--- src/rtl/idli_sqi_ctrl_if.sv ---
// Request/response port of the idli SQI memory controller.
// The core drives the master side; the controller implements the slave side.
interface idli_sqi_ctrl_if;
  logic        req_valid;
  logic        req_ready;
  logic        req_we;
  logic [15:0] req_addr;
  logic [15:0] req_wdata;
  logic        rsp_valid;
  logic [15:0] rsp_data;

  modport master (
    output req_valid, req_we,
    output req_addr, req_wdata,
    input  req_ready,
    input  rsp_valid, rsp_data
  );

  modport slave (
    input  req_valid, req_we,
    input  req_addr, req_wdata,
    output req_ready,
    output rsp_valid, rsp_data
  );
endinterface

--- src/rtl/idli_sqi_ctrl.sv ---
// SQI word controller: cmd, 24-bit addr, dummy, 4 data nibbles.
// Define SQI_BURST_EN to keep CS# low for sequential words (BHOLD).
module idli_sqi_ctrl #(
  parameter int         DUMMY_NIBBLES = 2,
  parameter int         CS_GAP        = 2,
  parameter logic [7:0] CMD_READ      = 8'h03,
  parameter logic [7:0] CMD_WRITE     = 8'h02
) (
  input  logic         clk,
  input  logic         rst_n,
  idli_sqi_ctrl_if.slave bus,
  output logic         sqi_sck,
  output logic         sqi_cs_n,
  output logic [3:0]   sqi_sd_out,
  output logic [3:0]   sqi_sd_oe,
  input  logic [3:0]   sqi_sd_in
);

  localparam logic [3:0] LDUM = 4'(DUMMY_NIBBLES);
  localparam logic [3:0] LGAP = 4'(CS_GAP - 1);

  typedef enum logic [2:0] {
    S_IDLE,
    S_CMD,
    S_ADDR,
    S_DUMMY,
    S_DATA,
    S_GAP
`ifdef SQI_BURST_EN
    , S_BHOLD
`endif
  } st_t;

  st_t         r_st, w_nx;
  logic [3:0]  r_cnt, w_cnt_nx;
  logic        r_ph, w_ph_nx;
  logic        r_pend, w_pend_nx;
  logic        r_we;
  logic [15:0] r_addr, r_wdata;
  logic [11:0] r_rx;
  logic        r_smp, r_done;
  logic        r_rsp_valid;
  logic [15:0] r_rsp_data;
  logic        w_acc, w_done, w_smp, w_rdy;
  logic        w_sck, w_cs_n;
  logic [3:0]  w_oe, w_sd;
  logic [31:0] w_hdr;
  logic [3:0]  w_hdr_nib, w_wd_nib;
  logic        w_seq;

  assign w_hdr = {r_we ? CMD_WRITE : CMD_READ,
                  7'b0, r_addr, 1'b0};
  assign w_hdr_nib = w_hdr[{~r_cnt[2:0], 2'b11} -: 4];
  assign w_wd_nib  = r_wdata[{~r_cnt[1:0], 2'b11} -: 4];

`ifdef SQI_BURST_EN
  // 17-bit compare so 16'hFFFF -> 16'h0000 is not sequential
  assign w_seq = (bus.req_we == r_we) &&
                 (({1'b0, r_addr} + 17'd1) ==
                  {1'b0, bus.req_addr});
`else
  assign w_seq = 1'b0;
`endif

  assign bus.req_ready = w_rdy;
  assign bus.rsp_valid = r_rsp_valid;
  assign bus.rsp_data  = r_rsp_data;

  always_comb begin
    w_nx      = r_st;
    w_cnt_nx  = r_cnt;
    w_ph_nx   = 1'b0;
    w_pend_nx = r_pend;
    w_acc     = 1'b0;
    w_done    = 1'b0;
    w_smp     = 1'b0;
    w_rdy     = 1'b0;
    w_sck     = 1'b0;
    w_cs_n    = 1'b1;
    w_oe      = 4'h0;
    w_sd      = 4'h0;
    unique case (r_st)
      S_IDLE: begin
        w_rdy = 1'b1;
        if (bus.req_valid) begin
          w_acc    = 1'b1;
          w_cnt_nx = 4'd0;
          w_nx     = S_CMD;
        end
      end
      S_CMD, S_ADDR: begin
        w_cs_n  = 1'b0;
        w_sck   = r_ph;
        w_oe    = 4'hF;
        w_sd    = w_hdr_nib;
        w_ph_nx = ~r_ph;
        if (r_ph) begin
          w_cnt_nx = r_cnt + 4'd1;
          if (r_cnt == 4'd1) w_nx = S_ADDR;
          if (r_cnt == 4'd7) begin
            w_cnt_nx = 4'd0;
            w_nx = (!r_we && LDUM != 4'd0) ?
                   S_DUMMY : S_DATA;
          end
        end
      end
      S_DUMMY: begin
        w_cs_n  = 1'b0;
        w_sck   = r_ph;
        w_ph_nx = ~r_ph;
        if (r_ph) begin
          w_cnt_nx = r_cnt + 4'd1;
          if (r_cnt == LDUM - 4'd1) begin
            w_cnt_nx = 4'd0;
            w_nx     = S_DATA;
          end
        end
      end
      S_DATA: begin
        w_cs_n  = 1'b0;
        w_sck   = r_ph;
        w_oe    = r_we ? 4'hF : 4'h0;
        w_sd    = r_we ? w_wd_nib : 4'h0;
        w_smp   = !r_we && r_ph;
        w_ph_nx = ~r_ph;
        if (r_ph) begin
          w_cnt_nx = r_cnt + 4'd1;
          if (r_cnt == 4'd3) begin
            w_done   = 1'b1;
            w_cnt_nx = 4'd0;
`ifdef SQI_BURST_EN
            w_nx = S_BHOLD;
`else
            w_nx = S_GAP;
`endif
          end
        end
      end
      S_GAP: begin
        if (r_cnt == LGAP) begin
          w_cnt_nx  = 4'd0;
          w_pend_nx = 1'b0;
          w_nx      = r_pend ? S_CMD : S_IDLE;
        end else begin
          w_cnt_nx = r_cnt + 4'd1;
        end
      end
`ifdef SQI_BURST_EN
      S_BHOLD: begin
        w_cs_n = 1'b0;
        w_rdy  = 1'b1;
        if (bus.req_valid) begin
          w_acc    = 1'b1;
          w_cnt_nx = 4'd0;
          if (w_seq) begin
            w_nx = S_DATA;
          end else begin
            w_nx      = S_GAP;
            w_pend_nx = 1'b1;
          end
        end
      end
`endif
      default: w_nx = S_IDLE;
    endcase
  end

  // Pins lag the FSM by one cycle; r_smp marks the edge ending pin phase H
  always_ff @(posedge clk or negedge rst_n) begin
    if (!rst_n) begin
      r_st        <= S_IDLE;
      r_cnt       <= 4'd0;
      r_ph        <= 1'b0;
      r_pend      <= 1'b0;
      r_we        <= 1'b0;
      r_addr      <= 16'h0000;
      r_wdata     <= 16'h0000;
      r_rx        <= 12'h000;
      r_smp       <= 1'b0;
      r_done      <= 1'b0;
      r_rsp_valid <= 1'b0;
      r_rsp_data  <= 16'h0000;
      sqi_sck     <= 1'b0;
      sqi_cs_n    <= 1'b1;
      sqi_sd_out  <= 4'h0;
      sqi_sd_oe   <= 4'h0;
    end else begin
      r_st        <= w_nx;
      r_cnt       <= w_cnt_nx;
      r_ph        <= w_ph_nx;
      r_pend      <= w_pend_nx;
      r_smp       <= w_smp;
      r_done      <= w_done;
      r_rsp_valid <= r_done;
      sqi_sck     <= w_sck;
      sqi_cs_n    <= w_cs_n;
      sqi_sd_out  <= w_sd;
      sqi_sd_oe   <= w_oe;
      if (w_acc) begin
        r_we    <= bus.req_we;
        r_addr  <= bus.req_addr;
        r_wdata <= bus.req_wdata;
      end
      if (r_smp) r_rx <= {r_rx[7:0], sqi_sd_in};
      if (r_done)
        r_rsp_data <= r_we ? 16'h0000 :
                      {r_rx, sqi_sd_in};
    end
  end

endmodule
--- src/flat_wrapper.sv ---
// flat-port wrapper written by rule: the top's interface ports become plain ports
module idli_sqi_ctrl_flat 
#(
  parameter int         DUMMY_NIBBLES = 2,
  parameter int         CS_GAP        = 2,
  parameter logic [7:0] CMD_READ      = 8'h03,
  parameter logic [7:0] CMD_WRITE     = 8'h02
)
  (clk, rst_n, sqi_sck, sqi_cs_n, sqi_sd_out, sqi_sd_oe, sqi_sd_in, bus_req_valid, bus_req_we, bus_req_addr, bus_req_wdata, bus_req_ready, bus_rsp_valid, bus_rsp_data);
  idli_sqi_ctrl_if bus_i ();
  input  logic clk;
  input  logic rst_n;
  output logic sqi_sck;
  output logic sqi_cs_n;
  output logic [3:0] sqi_sd_out;
  output logic [3:0] sqi_sd_oe;
  input  logic [3:0] sqi_sd_in;
  input wire logic [$bits(bus_i.req_valid)-1:0] bus_req_valid;
  input wire logic [$bits(bus_i.req_we)-1:0] bus_req_we;
  input wire logic [$bits(bus_i.req_addr)-1:0] bus_req_addr;
  input wire logic [$bits(bus_i.req_wdata)-1:0] bus_req_wdata;
  output wire logic [$bits(bus_i.req_ready)-1:0] bus_req_ready;
  output wire logic [$bits(bus_i.rsp_valid)-1:0] bus_rsp_valid;
  output wire logic [$bits(bus_i.rsp_data)-1:0] bus_rsp_data;
  assign bus_i.req_valid = bus_req_valid;
  assign bus_i.req_we = bus_req_we;
  assign bus_i.req_addr = bus_req_addr;
  assign bus_i.req_wdata = bus_req_wdata;
  assign bus_req_ready = bus_i.req_ready;
  assign bus_rsp_valid = bus_i.rsp_valid;
  assign bus_rsp_data = bus_i.rsp_data;
  idli_sqi_ctrl #(.DUMMY_NIBBLES(DUMMY_NIBBLES), .CS_GAP(CS_GAP), .CMD_READ(CMD_READ), .CMD_WRITE(CMD_WRITE)) u_core (.clk(clk), .rst_n(rst_n), .bus(bus_i), .sqi_sck(sqi_sck), .sqi_cs_n(sqi_cs_n), .sqi_sd_out(sqi_sd_out), .sqi_sd_oe(sqi_sd_oe), .sqi_sd_in(sqi_sd_in));
endmodule
--- config.mk ---
export PLATFORM = ihp-sg13g2
export DESIGN_NAME = idli_sqi_ctrl_flat
export DESIGN_NICKNAME = d
export VERILOG_FILES = /design/src/rtl/idli_sqi_ctrl_if.sv /design/src/rtl/idli_sqi_ctrl.sv /design/src/flat_wrapper.sv
export SDC_FILE = /design/constraint.sdc
export NUM_CORES = 1
export LEC_CHECK = 0
export ABC_AREA = 1
export BUFFER_PORTS_ARGS = -buffer_cell sg13g2_buf_2
export CAP_MARGIN = 20
export CELL_PAD_IN_SITES_DETAIL_PLACEMENT = 1
export CELL_PAD_IN_SITES_GLOBAL_PLACEMENT = 1
export CORE_ASPECT_RATIO = 0.9
export CORE_MARGIN = 30
export CORE_UTILIZATION = 49
export DETAILED_ROUTE_END_ITERATION = 10
export PLACE_DENSITY_LB_ADDON = 0.1
export SYNTH_ARGS = -nofsm -noshare
export SYNTH_HDL_FRONTEND = slang
export SYNTH_SLANG_ARGS = --single-unit
export TNS_END_PERCENT = 20
--- constraint.sdc ---
create_clock -name clk -period 1.7 [get_ports clk]
set_input_delay 0.085 -clock clk [delete_from_list [all_inputs] [get_ports clk]]
set_output_delay 0.085 -clock clk [all_outputs]
set_load 0.01 [all_outputs]
==> impl_metrics.json, run 1 <==
{
  "run_status": "complete, but fails checks",
  "failed_checks": "fanout limit",
  "tritoncts.num_buffers": 17,
  "fp-row-count": 28,
  "reg2reg_depth": 7,
  "dp_hpwl_microns": 10210,
  "crit_slowest_cell": "sg13g2_dfrbpq_1",
  "die_height_microns": 169.6,
  "port_buffers": 67,
  "cpLargestDelayFamily": "buffers and inverters",
  "worstHoldEndpoint": "u_core.r_addr[11]$_DFFE_PN0P_",
  "avg_cell_area_syn_sq_um": 18.84,
  "grt_setup_unrepaired": "false",
  "wl_cell_microns": 28.14,
  "finish.utilization_pct": 63.58,
  "timing_worst_setup_path_type": "register to register",
  "final.setup.tns_ns": 0,
  "cell_type_contributing_the_most_total_cell_area_after_synthesis": "sg13g2_dfrbpq_1",
  "critPathBufInv": 3,
  "timing.max_cap.violations": 0,
  "multiInputGateArea_sq_um": 2215,
  "synth.net_count": 387,
  "synth.cells.most_frequent": "79 x sg13g2_dfrbpq_1, 59 x sg13g2_nand2_1, 34 x sg13g2_o21ai_1, 28 x sg13g2_mux2_1, 26 x sg13g2_inv_1",
  "worstPathCellList": "inv_8 > nand2_2 > nor2_2 > nand2_2 > buf_2 > buf_1 > mux2_1",
  "routed-via-count": 2789,
  "clock_path_buffers": 2,
  "regArea_sq_um": 3870,
  "fin_worst_hold_slack_ns": 0.06368,
  "rd_place_congestion": 0.5243,
  "p_sw_mw": 1.685,
  "instances_no_fill": 489,
  "antenna_found_initial": 0,
  "filler_cell_count": 794,
  "clock_skew_ns": 0.004160,
  "worst_slew_margin_rel_pct": 90.05,
  "dpl_cell_area_sq_um": 7154,
  "tritoncts_clock_tree": "built",
  "yosysSeqAreaShare_pct": 59.19,
  "post_route_cells_drive_above_1_share_pct": 22.70,
  "io_pins": 68,
  "timing.fmax_mhz": 779.6,
  "worst-endpoint-required_ns": 1.91,
  "cellLeakagePower_nw": 305.2,
  "startpoint_type": "register",
  "regToRegStartpoint": "u_core.r_st[0]$_DFFE_PN0P_",
  "total_standard_cell_area_after_synthesis_sq_um": 6539,
  "worstHoldPathCells": 3,
  "post-route-drc-count": 0,
  "postSynthCellCount": 347,
  "antenna_cells_inserted": 0,
  "critical_path_peak_fanout": 8,
  "h-tree-depth": 4,
  "vdd_ir_drop_max_v": 0.007366,
  "finalWirelength_microns": 13760,
  "numClockSinks": 79,
  "grt.total_usage_pct": 6.118,
  "antenna_violating_nets_post_route": 0,
  "timing.hold.worst.class": "primary input to register",
  "postSynth.topFlopCell": "sg13g2_dfrbpq_1",
  "setup_viol": 0,
  "count_of_unique_library_cells_instantiated_by_yosys": 30,
  "finalHoldViolCount": 0,
  "p_per_area_nw_per_um2": 819.8,
  "floorplan.die_area_sq_um": 30830,
  "final_design_area_no_fill_sq_um": 8172,
  "worstReg2RegEnd": "u_core.r_wdata[5]$_DFFE_PN0P_",
  "fp.dieW_microns": 181.8,
  "vias_in_the_first_global_route": 3076,
  "timing.hold.worst.start": "bus_req_valid",
  "pwr-share-seq_pct": 56.0,
  "max_fanout_violation_count": 1,
  "layout-area-overhead-vs-synth_pct": 24.97,
  "cts_resized": 0,
  "max_slew.worst_pin.slew_ns": 0.2495,
  "taps": 0,
  "synth_warnings": 1,
  "grt-ovfl-total": 0,
  "post-synth-top-count-cell": "sg13g2_dfrbpq_1",
  "path_clk_slew_ns": 0.03,
  "pwr-share-comb_pct": 26.4,
  "start_util_pct": 50.88,
  "placeableCoreArea_sq_um": 12850,
  "finalCritPeriodShare_pct": 75.46,
  "clock-root-buffer": "sg13g2_buf_4",
  "placed_cells": 433,
  "grt_first_pass_wirelength_microns": 21280,
  "drt_iter0_drc": 90,
  "drt_pass1_iterations": 4,
  "internal_power_mw": 5.014,
  "reg2reg_slack_ns": 0.42,
  "cpPeakStageDelay_ns": 0.28,
  "synth.ff_latch_count": 79,
  "timing.final.max_slew_violations": 0,
  "critical_path.most_common_cell": "sg13g2_nand2_2",
  "viasPerCell": 5.703,
  "grt_start_max_net_pins": 17,
  "power.switching_fraction_pct": 25.16,
  "final_nets": 530,
  "cp.arrival_ns": 1.49,
  "clk-insertion-delay-late_ns": 0.33,
  "worstSetupEndpointType": "register",
  "share_clk_of_total_power_pct": 17.6,
  "synth_top_area_share_pct": 59.19,
  "fin_crit_ns": 1.283,
  "synth.area.top_cells": "sg13g2_dfrbpq_1 59%, sg13g2_mux2_1 7.8%, sg13g2_nand2_1 6.5%"
}
[per-layer routing]
| layer | vias up | wire length, microns | global-route usage (%) |
|---|---|---|---|
| Metal2 | 1282 | 7698 | 15.77 |
| Metal4 | 0 | 130 | 0 |
| Metal5 | - | 0 | 0 |
| Metal3 | 18 | 5930 | 9.440 |
| Metal1 | 1489 | - | - |
[sequential cells by signal, summed over array words and instances, names as in the netlist]
signal                count
u_core.sqi_sd_out         4
u_core.r_we               1
u_core.r_addr            16
u_core.bus.rsp_data      16
u_core.r_cnt              4
u_core.bus.rsp_valid      1
u_core.r_ph               1
u_core.r_rx              12
u_core.r_wdata           16
u_core.sqi_sck            1
u_core.sqi_cs_n           1
u_core.r_smp              1
u_core.r_done             1
u_core.sqi_sd_oe          1
u_core.r_st               3
[power groups by stage]
stage	Clock [mW]	Combinational (mW)	Sequential (mW)
floorplan	0	1.31	3.70
global placement	0	1.67	3.77
detailed placement	0	1.70	3.78
CTS	1.20	1.77	3.76
global route	1.26	1.96	3.82
finish	1.18	1.77	3.75
[worst max path at each step]
| stage | cells after the start | end | slack (ns) | startpoint |
|---|---|---|---|---|
| CTS | 7 | u_core.r_wdata[4]$_DFFE_PN0P_ | 0.42 | u_core.r_st[0]$_DFFE_PN0P_ |
| floorplan | 7 | u_core.r_addr[11]$_DFFE_PN0P_ | 0.75 | u_core.r_st[0]$_DFFE_PN0P_ |
| finish | 7 | u_core.r_wdata[5]$_DFFE_PN0P_ | 0.42 | u_core.r_st[0]$_DFFE_PN0P_ |
| detailed placement | 7 | u_core.r_addr[13]$_DFFE_PN0P_ | 0.43 | u_core.r_st[0]$_DFFE_PN0P_ |
| global placement | 7 | u_core.r_wdata[0]$_DFFE_PN0P_ | 0.49 | u_core.r_st[0]$_DFFE_PN0P_ |
| global route | 7 | u_core.r_wdata[5]$_DFFE_PN0P_ | 0.29 | u_core.r_st[0]$_DFFE_PN0P_ |
[repair_timing]
action | CTS | global route
hold buffers | 38 | 0
hold endpoints to repair | 42 | 0
setup buffers | 0 | 0
[through the flow]
stage / power, mW / setup slack, ns
final: 6.699 / 0.4172
after floorplan: 5.005 / 0.7466
after global routing: 7.041 / 0.2853
after global placement: 5.438 / 0.4940
after detailed placement: 5.485 / 0.4274
after CTS: 6.736 / 0.4152
[final cells by class]
type	count	area share, %
clock buffers	17	4.796
clock inverters	1	0.06661
inverters	34	2.664
multi-input cells	220	27.11
flip-flops and latches	79	47.36
repair buffers	138	18.01
[worst reg2reg max path, delay by kind of cell (launching register included)]
kind | cells | stage delay (ns)
flip-flops | 1 | 0.28
multiplexers | 1 | 0.19
buffers and inverters | 3 | 0.38
AND/OR/NAND/NOR | 3 | 0.31
[cells by family (layout without fill, tap and decap cells)]
kind of cell,after synthesis,in the layout,share of synthesized area [%]
AND/OR/NAND/NOR,129,129,16.29
flip-flops,79,79,59.19
AO/OA/AOI/OAI,58,58,8.376
buffers and inverters,48,190,6.937
multiplexers,32,32,8.990
XOR/XNOR,1,1,0.2220
[cells in the final DEF, fill, tap and decap left out, drive strengths merged]
cell           n
o21ai         34
dlygate4sd3   38
buf          117
nand3b         1
xnor2          1
nand3         16
a221oi         1
mux2          32
nor4           1
nand2b        15
nor3           3
nor2b          1
nor2          21
a21oi         15
and2           1
a21o           1
or2            2
nand2         68
dfrbpq        79
a22oi          7
inv           35
Power figures use the tool's default switching activity.
==> run 2, diff against run 1 <==
--- a/config.mk
+++ b/config.mk
@@ -5,14 +5,14 @@
 export SDC_FILE = /design/constraint.sdc
 export NUM_CORES = 1
 export LEC_CHECK = 0
-export ABC_AREA = 1
+export ABC_AREA = 0
 export BUFFER_PORTS_ARGS = -buffer_cell sg13g2_buf_2
 export CAP_MARGIN = 20
 export CELL_PAD_IN_SITES_DETAIL_PLACEMENT = 1
 export CELL_PAD_IN_SITES_GLOBAL_PLACEMENT = 1
 export CORE_ASPECT_RATIO = 0.9
 export CORE_MARGIN = 30
-export CORE_UTILIZATION = 49
+export CORE_UTILIZATION = 42
 export DETAILED_ROUTE_END_ITERATION = 10
 export PLACE_DENSITY_LB_ADDON = 0.1
 export SYNTH_ARGS = -nofsm -noshare
==> constraint.sdc (replaced) <==
create_clock -name clk -period 1.1 [get_ports clk]
set_input_delay 0.055 -clock clk [delete_from_list [all_inputs] [get_ports clk]]
set_output_delay 0.055 -clock clk [all_outputs]
set_load 0.01 [all_outputs]
==> impl_metrics.json, run 2 <==
{
  "cpLargestDelayFamily": "simple AND/OR/NAND/NOR gates",
  "final_cell_mix": "78 x sg13g2_dfrbpq_1, 77 x sg13g2_buf_2, 63 x sg13g2_mux2_1",
  "power.total_mw": 10.22,
  "share_clk_of_total_power_pct": 17.9,
  "pwr-share-seq_pct": 55.3,
  "antenna_found_initial": 0,
  "synth.ff_latch_count": 79,
  "synth.area.top_cells": "sg13g2_dfrbpq_1 59%, sg13g2_mux2_1 17%, sg13g2_mux4_1 3.5%",
  "timing.final.ws_setup_ns": 0.08010,
  "antenna_cells_inserted": 0,
  "timing.final.max_slew_violations": 0,
  "synth_compound_area_share_pct": 4.747,
  "post-synth-top-count-cell": "sg13g2_dfrbpq_1",
  "fp.dieW_microns": 191.8,
  "metal3_wirelength_microns": 5828,
  "fin_crit_ns": 1.020,
  "viasPerCell": 5.792,
  "total_standard_cell_area_after_synthesis_sq_um": 6566,
  "run_status": "complete, but fails checks",
  "numClockSinks": 79,
  "clock_skew_ns": 0.003779,
  "dp_hpwl_microns": 9898,
  "final_design_area_no_fill_sq_um": 8352,
  "routed-via-count": 2537,
  "p_per_area_nw_per_um2": 1223,
  "synth.net_count": 323,
  "worstHoldPathCells": 4,
  "synth_warnings": 1,
  "reg2reg_slack_ns": 0.08,
  "die_height_microns": 178.6,
  "grt-ovfl-total": 0,
  "layout-area-overhead-vs-synth_pct": 27.19,
  "grt_setup_unrepaired": "true",
  "regToRegStartpoint": "u_core.r_st[1]$_DFFE_PN0P_",
  "timing.hold.worst.class": "primary input to register",
  "synth.cells.most_frequent": "79 x sg13g2_dfrbpq_1, 63 x sg13g2_mux2_1, 20 x sg13g2_nor2b_1, 16 x sg13g2_o21ai_1, 12 x sg13g2_nor2_1",
  "synth_simple_gate_area_share_pct": 9.838,
  "fin_worst_hold_slack_ns": 0.1337,
  "reg2reg_depth": 5,
  "h-tree-depth": 4,
  "worstHoldEndpoint": "u_core.r_we$_DFFE_PN0P_",
  "port_buffers": 67,
  "worstSetupEndpointType": "register",
  "vdd_ir_drop_max_v": 0.008940,
  "clk-insertion-delay-late_ns": 0.33,
  "antenna_violating_nets_post_route": 0,
  "finalWirelength_microns": 13150,
  "wl_metal4_microns": 85,
  "post_synth_mux_area_share_pct": 20.89,
  "timing_worst_setup_path_type": "register to register",
  "clock_path_buffers": 2,
  "cpPeakStageDelay_ns": 0.22,
  "drt_pass1_iterations": 4,
  "yosysSeqAreaShare_pct": 58.94,
  "p_sw_mw": 2.354,
  "layout.cells.most_common": "sg13g2_dfrbpq_1",
  "critPathBufInv": 0,
  "synthXorXnorAreaFrac_pct": 0.4421,
  "post-route-drc-count": 0,
  "internal_power_mw": 7.862,
  "worst-endpoint-required_ns": 1.32,
  "max_fanout_violation_count": 1,
  "placeableCoreArea_sq_um": 15410,
  "final_nets": 479,
  "drt_iter0_drc": 101,
  "grt_start_max_net_pins": 17,
  "cp.arrival_ns": 1.24,
  "rd_place_congestion": 0.5163,
  "finalHoldViolCount": 0,
  "synth_top_area_share_pct": 58.94,
  "grt_first_pass_wirelength_microns": 20230,
  "worstReg2RegEnd": "u_core.r_st[1]$_DFFE_PN0P_",
  "avg_cell_area_syn_sq_um": 23.20,
  "start_util_pct": 42.61,
  "timing.fmax_mhz": 980.5,
  "timing.max_cap.violations": 0,
  "dpl_cell_area_sq_um": 7294,
  "crit_slowest_cell": "sg13g2_dfrbpq_1",
  "route.layer.metal2.wl_microns": 7238,
  "tritoncts.num_buffers": 17,
  "cell_type_contributing_the_most_total_cell_area_after_synthesis": "sg13g2_dfrbpq_1",
  "max_slew.worst_pin.slew_ns": 0.2488,
  "worstPathCellList": "nor2_1 > a21oi_1 > or2_1 > a22oi_1 > mux2_1",
  "dpl_worst_slack_ns": -0.01738,
  "startpoint_type": "register",
  "post_route_cells_drive_above_1_share_pct": 23.74,
  "count_of_unique_library_cells_instantiated_by_yosys": 30,
  "critical_path_peak_fanout": 6,
  "pwr-share-comb_pct": 26.9,
  "setup_viol": 0,
  "finalCritPeriodShare_pct": 92.72,
  "grt.total_usage_pct": 5.362,
  "power.switching_fraction_pct": 23.04,
  "fp-row-count": 31,
  "main_combinational_cell_family_by_area_after_synthesis": "multiplexers",
  "floorplan.die_area_sq_um": 34260,
  "taps": 0,
  "timing.hold.worst.start": "bus_req_valid",
  "clock-root-buffer": "sg13g2_buf_4",
  "postSynth.topFlopCell": "sg13g2_dfrbpq_1",
  "vias_in_the_first_global_route": 2944,
  "worst_slew_margin_rel_pct": 90.08,
  "tritoncts_clock_tree": "built",
  "failed_checks": "fanout limit",
  "wl_cell_microns": 30.03,
  "postSynthCellCount": 283,
  "cellLeakagePower_nw": 466.4,
  "path_clk_slew_ns": 0.03,
  "io_pins": 68
}
-- run 2: cell types whose count changed after synthesis, sizes merged, moves of 13 or more --
cell	previous run	this run
inv	34	10
nand2	68	11
o21ai	34	16
mux2	32	63
nor2b	1	20
nand3	16	3
-- run 2: worst reg2reg max path, delay by kind of cell, from the launching register on --
kind | cells | stage delay [ns]
AOI/OAI and AO/OA | 2 | 0.22
DFF | 1 | 0.22
and+or+nand+nor | 2 | 0.27
muxes | 1 | 0.18
-- run 2: cell families after synthesis --
group	Yosys count
buffers and inverters	29
flip-flops	79
AND/OR/NAND/NOR	72
XOR/XNOR	2
multiplexers	69
AO/OA/AOI/OAI	32
-- run 2: per-stage QoR --
stage,instances,setup TNS [ns],utilization [%]
floorplan,283,0,-
global placement,380,0,47.33
detailed placement,380,-0.02823,47.33
CTS,435,0,53.84
global route,438,-0.007341,54.19
finish,438,0,54.19
-- run 2: what timing repair did --
item	CTS	global route
endpoints found under the hold margin	41	4
setup endpoints to repair	2	17
resized for setup	1	6
setup buffers	0	2
hold buffers	37	1
pin swaps	0	2
-- run 2: per-layer routing --
layer	global-route usage, %	vias to the layer above	share of wire (%)
Metal2	13.15	1139	55
Metal5	0	-	0
Metal4	0	0	0.65
Metal3	8.782	21	44
Metal1	-	1377	-
-- run 2: power by group through the flow --
stage,logic (mW),clock network [mW],registers [mW]
after floorplan,2.12,0,5.51
after global placement,2.59,0,5.69
after detailed placement,2.62,0,5.70
after CTS,2.72,1.87,5.66
after global routing,3.03,1.97,5.75
final,2.74,1.82,5.65
-- run 2: layout make-up --
| class | count | area (sq um) |
|---|---|---|
| clock buffers | 17 | 391.9 |
| clock inverters | 1 | 5.443 |
| fillers | 954 | 7060 |
| inverters | 10 | 54.43 |
| multi-input cells | 175 | 2359 |
| flip-flops and latches | 79 | 3872 |
| repair buffers | 156 | 1669 |
-- run 2: worst max path at each step --
stage	slack [ns]	cells past startpoint	endpoint	start
after floorplan	0.09	5	u_core.r_addr[0]$_DFFE_PN0P_	u_core.r_st[0]$_DFFE_PN0P_
final	0.08	5	u_core.r_st[1]$_DFFE_PN0P_	u_core.r_st[1]$_DFFE_PN0P_
after CTS	0.002	6	u_core.r_cnt[1]$_DFFE_PN0P_	u_core.r_st[2]$_DFFE_PN0P_
after global routing	-0.005	7	u_core.sqi_sd_out[2]$_DFF_PN0_	u_core.r_st[1]$_DFFE_PN0P_
after detailed placement	-0.02	5	u_core.sqi_sd_out[1]$_DFF_PN0_	u_core.r_cnt[1]$_DFFE_PN0P_
after global placement	0.02	5	u_core.sqi_sd_out[1]$_DFF_PN0_	u_core.r_cnt[1]$_DFFE_PN0P_
==> run 3, diff against run 2 <==
--- a/config.mk
+++ b/config.mk
@@ -12,7 +12,7 @@
 export CELL_PAD_IN_SITES_GLOBAL_PLACEMENT = 1
 export CORE_ASPECT_RATIO = 0.9
 export CORE_MARGIN = 30
-export CORE_UTILIZATION = 42
+export CORE_UTILIZATION = 35
 export DETAILED_ROUTE_END_ITERATION = 10
 export PLACE_DENSITY_LB_ADDON = 0.1
 export SYNTH_ARGS = -nofsm -noshare
==> impl_metrics.json, run 3 (synthesis gave the netlist of run 2 again) <==
{
  "die_height_microns": 189.9,
  "timing.final.max_slew_violations": 0,
  "post-route-drc-count": 0,
  "worst_slew_margin_rel_pct": 89.66,
  "multiInputGateArea_sq_um": 2362,
  "grt.total_usage_pct": 4.770,
  "drt_pass1_iterations": 4,
  "post_route_cells_drive_above_1_share_pct": 25.11,
  "setup_viol": 0,
  "taps": 0,
  "worst-endpoint-required_ns": 1.27,
  "final.setup.tns_ns": 0,
  "fin_worst_hold_slack_ns": 0.02066,
  "start_util_pct": 35.48,
  "fp.dieW_microns": 204.4,
  "cellLeakagePower_nw": 655.5,
  "tritoncts.num_buffers": 17,
  "clk-insertion-delay-late_ns": 0.29,
  "placeableCoreArea_sq_um": 18510,
  "regToRegStartpoint": "u_core.r_cnt[2]$_DFFE_PN0P_",
  "antenna_found_initial": 0,
  "grt_start_max_net_pins": 17,
  "cp.arrival_ns": 1.25,
  "antenna_cells_inserted": 0,
  "grt_first_pass_wirelength_microns": 20620,
  "fin_crit_ns": 1.075,
  "timing_worst_setup_path_type": "register to register",
  "final_cell_mix": "82 x sg13g2_buf_2, 78 x sg13g2_dfrbpq_1, 63 x sg13g2_mux2_1",
  "layout.cells.most_common": "sg13g2_buf_2",
  "run_status": "complete, but fails checks",
  "finalWirelength_microns": 13470,
  "io_pins": 68,
  "dpl_worst_slack_ns": 0.03403,
  "antenna_violating_nets_post_route": 0,
  "grt_setup_unrepaired": "true",
  "crit_path_start": "u_core.r_cnt[2]$_DFFE_PN0P_",
  "vdd_ir_drop_max_v": 0.01094,
  "timing.final.ws_setup_ns": 0.02463,
  "tritoncts_clock_tree": "built",
  "numClockSinks": 79,
  "clock_path_buffers": 2,
  "filler_cell_count": 1151,
  "viasPerCell": 5.763,
  "timing.max_cap.violations": 0,
  "routed-via-count": 2524,
  "finalCritPeriodShare_pct": 97.76,
  "timing.fmax_mhz": 929.9,
  "grt-ovfl-total": 0,
  "clock-root-buffer": "sg13g2_buf_8",
  "finalHoldViolCount": 0,
  "rd_place_congestion": 0.5176,
  "startpoint_type": "register",
  "port_buffers": 67,
  "failed_checks": "fanout limit",
  "regArea_sq_um": 3872,
  "p_per_area_nw_per_um2": 1325,
  "dp_hpwl_microns": 10180,
  "floorplan.die_area_sq_um": 38820,
  "vias_in_the_first_global_route": 2886,
  "max_slew.worst_pin.slew_ns": 0.2594,
  "timing.hold.worst.class": "primary input to asynchronous set/reset pin",
  "drt_iter0_drc": 102,
  "critical_path_peak_fanout": 6,
  "final_nets": 479,
  "max_fanout_violation_count": 1,
  "path_clk_slew_ns": 0.03,
  "wl_cell_microns": 30.75,
  "layout-area-overhead-vs-synth_pct": 32.83,
  "clock_skew_ns": 0.006607,
  "worstSetupEndpointType": "register",
  "fp-row-count": 34,
  "h-tree-depth": 4
}
-- run 3: cell types whose count changed in the layout (fill, tap and decap cells not counted) --
| cell | previous run | this run |
|---|---|---|
| sg13g2_buf_8 | 17 | 3 |
| sg13g2_buf_1 | 35 | 31 |
| sg13g2_nor2_1 | 12 | 11 |
| sg13g2_nor2_2 | 0 | 1 |
| sg13g2_dlygate4sd3_1 | 38 | 37 |
| sg13g2_buf_4 | 6 | 4 |
| sg13g2_buf_2 | 77 | 82 |
| sg13g2_buf_16 | 0 | 16 |
-- run 3: final timing paths --
kind,slack [ns],cells after the start,end
worst max-delay path,0.02,5,u_core.r_st[1]$_DFFE_PN0P_
worst min-delay path,0.02,1,u_core.bus.rsp_data[11]$_DFFE_PN0P_
worst max register to register,0.02,5,u_core.r_st[1]$_DFFE_PN0P_
worst min register to register,0.31,1,u_core.r_rx[9]$_DFFE_PN0P_
max in group asynchronous,0.68,3,u_core.r_rx[0]$_DFFE_PN0P_
min in group clk,0.14,4,u_core.r_wdata[1]$_DFFE_PN0P_
-- run 3: timing repair --
item / CTS / global route
setup buffers: 0 / 2
hold buffers: 37 / 0
resized for setup: 0 / 12
endpoints found under the hold margin: 37 / 0
setup endpoints to repair: 0 / 28
-- run 3: per-layer routing --
layer   wire [microns]  global-route usage, %  up-vias
Metal5               0                      0        -
Metal2            7574                  11.66     1142
Metal4              27                      0        0
Metal3            5868                  7.828        6
Metal1               -                      -     1376
-- run 3: report_power, final --
part / switching [mW] / internal (mW)
combinational: 1.25 / 1.59
clock: 0.924 / 2.18
sequential: 0.394 / 5.21
-- run 3: cell type report --
type	count	area share [%]
inverters	10	0.6241
multi-input cells	175	27.09
clock inverters	1	0.06241
flip-flops and latches	79	44.39
clock buffers	17	8.592
repair buffers	156	19.24
-- run 3: critical path, stage by stage (launching register included) --
cell	delay (ns)
sg13g2_dfrbpq_1	0.23
sg13g2_nand3_1	0.18
sg13g2_nor2_1	0.12
sg13g2_a21oi_1	0.09
sg13g2_a22oi_1	0.14
sg13g2_mux2_1	0.20
-- run 3: through the flow --
step           utilization, %  power [mW]  instances  area [sq um]
2_1_floorplan               -       7.626        283          6566
3_3_place_gp            39.50       8.358        381          7310
3_5_place_dp            39.50       8.392        381          7310
4_1_cts                 46.84       11.61        436          8669
5_1_grt                 47.13       12.12        438          8722
6_report                47.13       11.55        438          8722
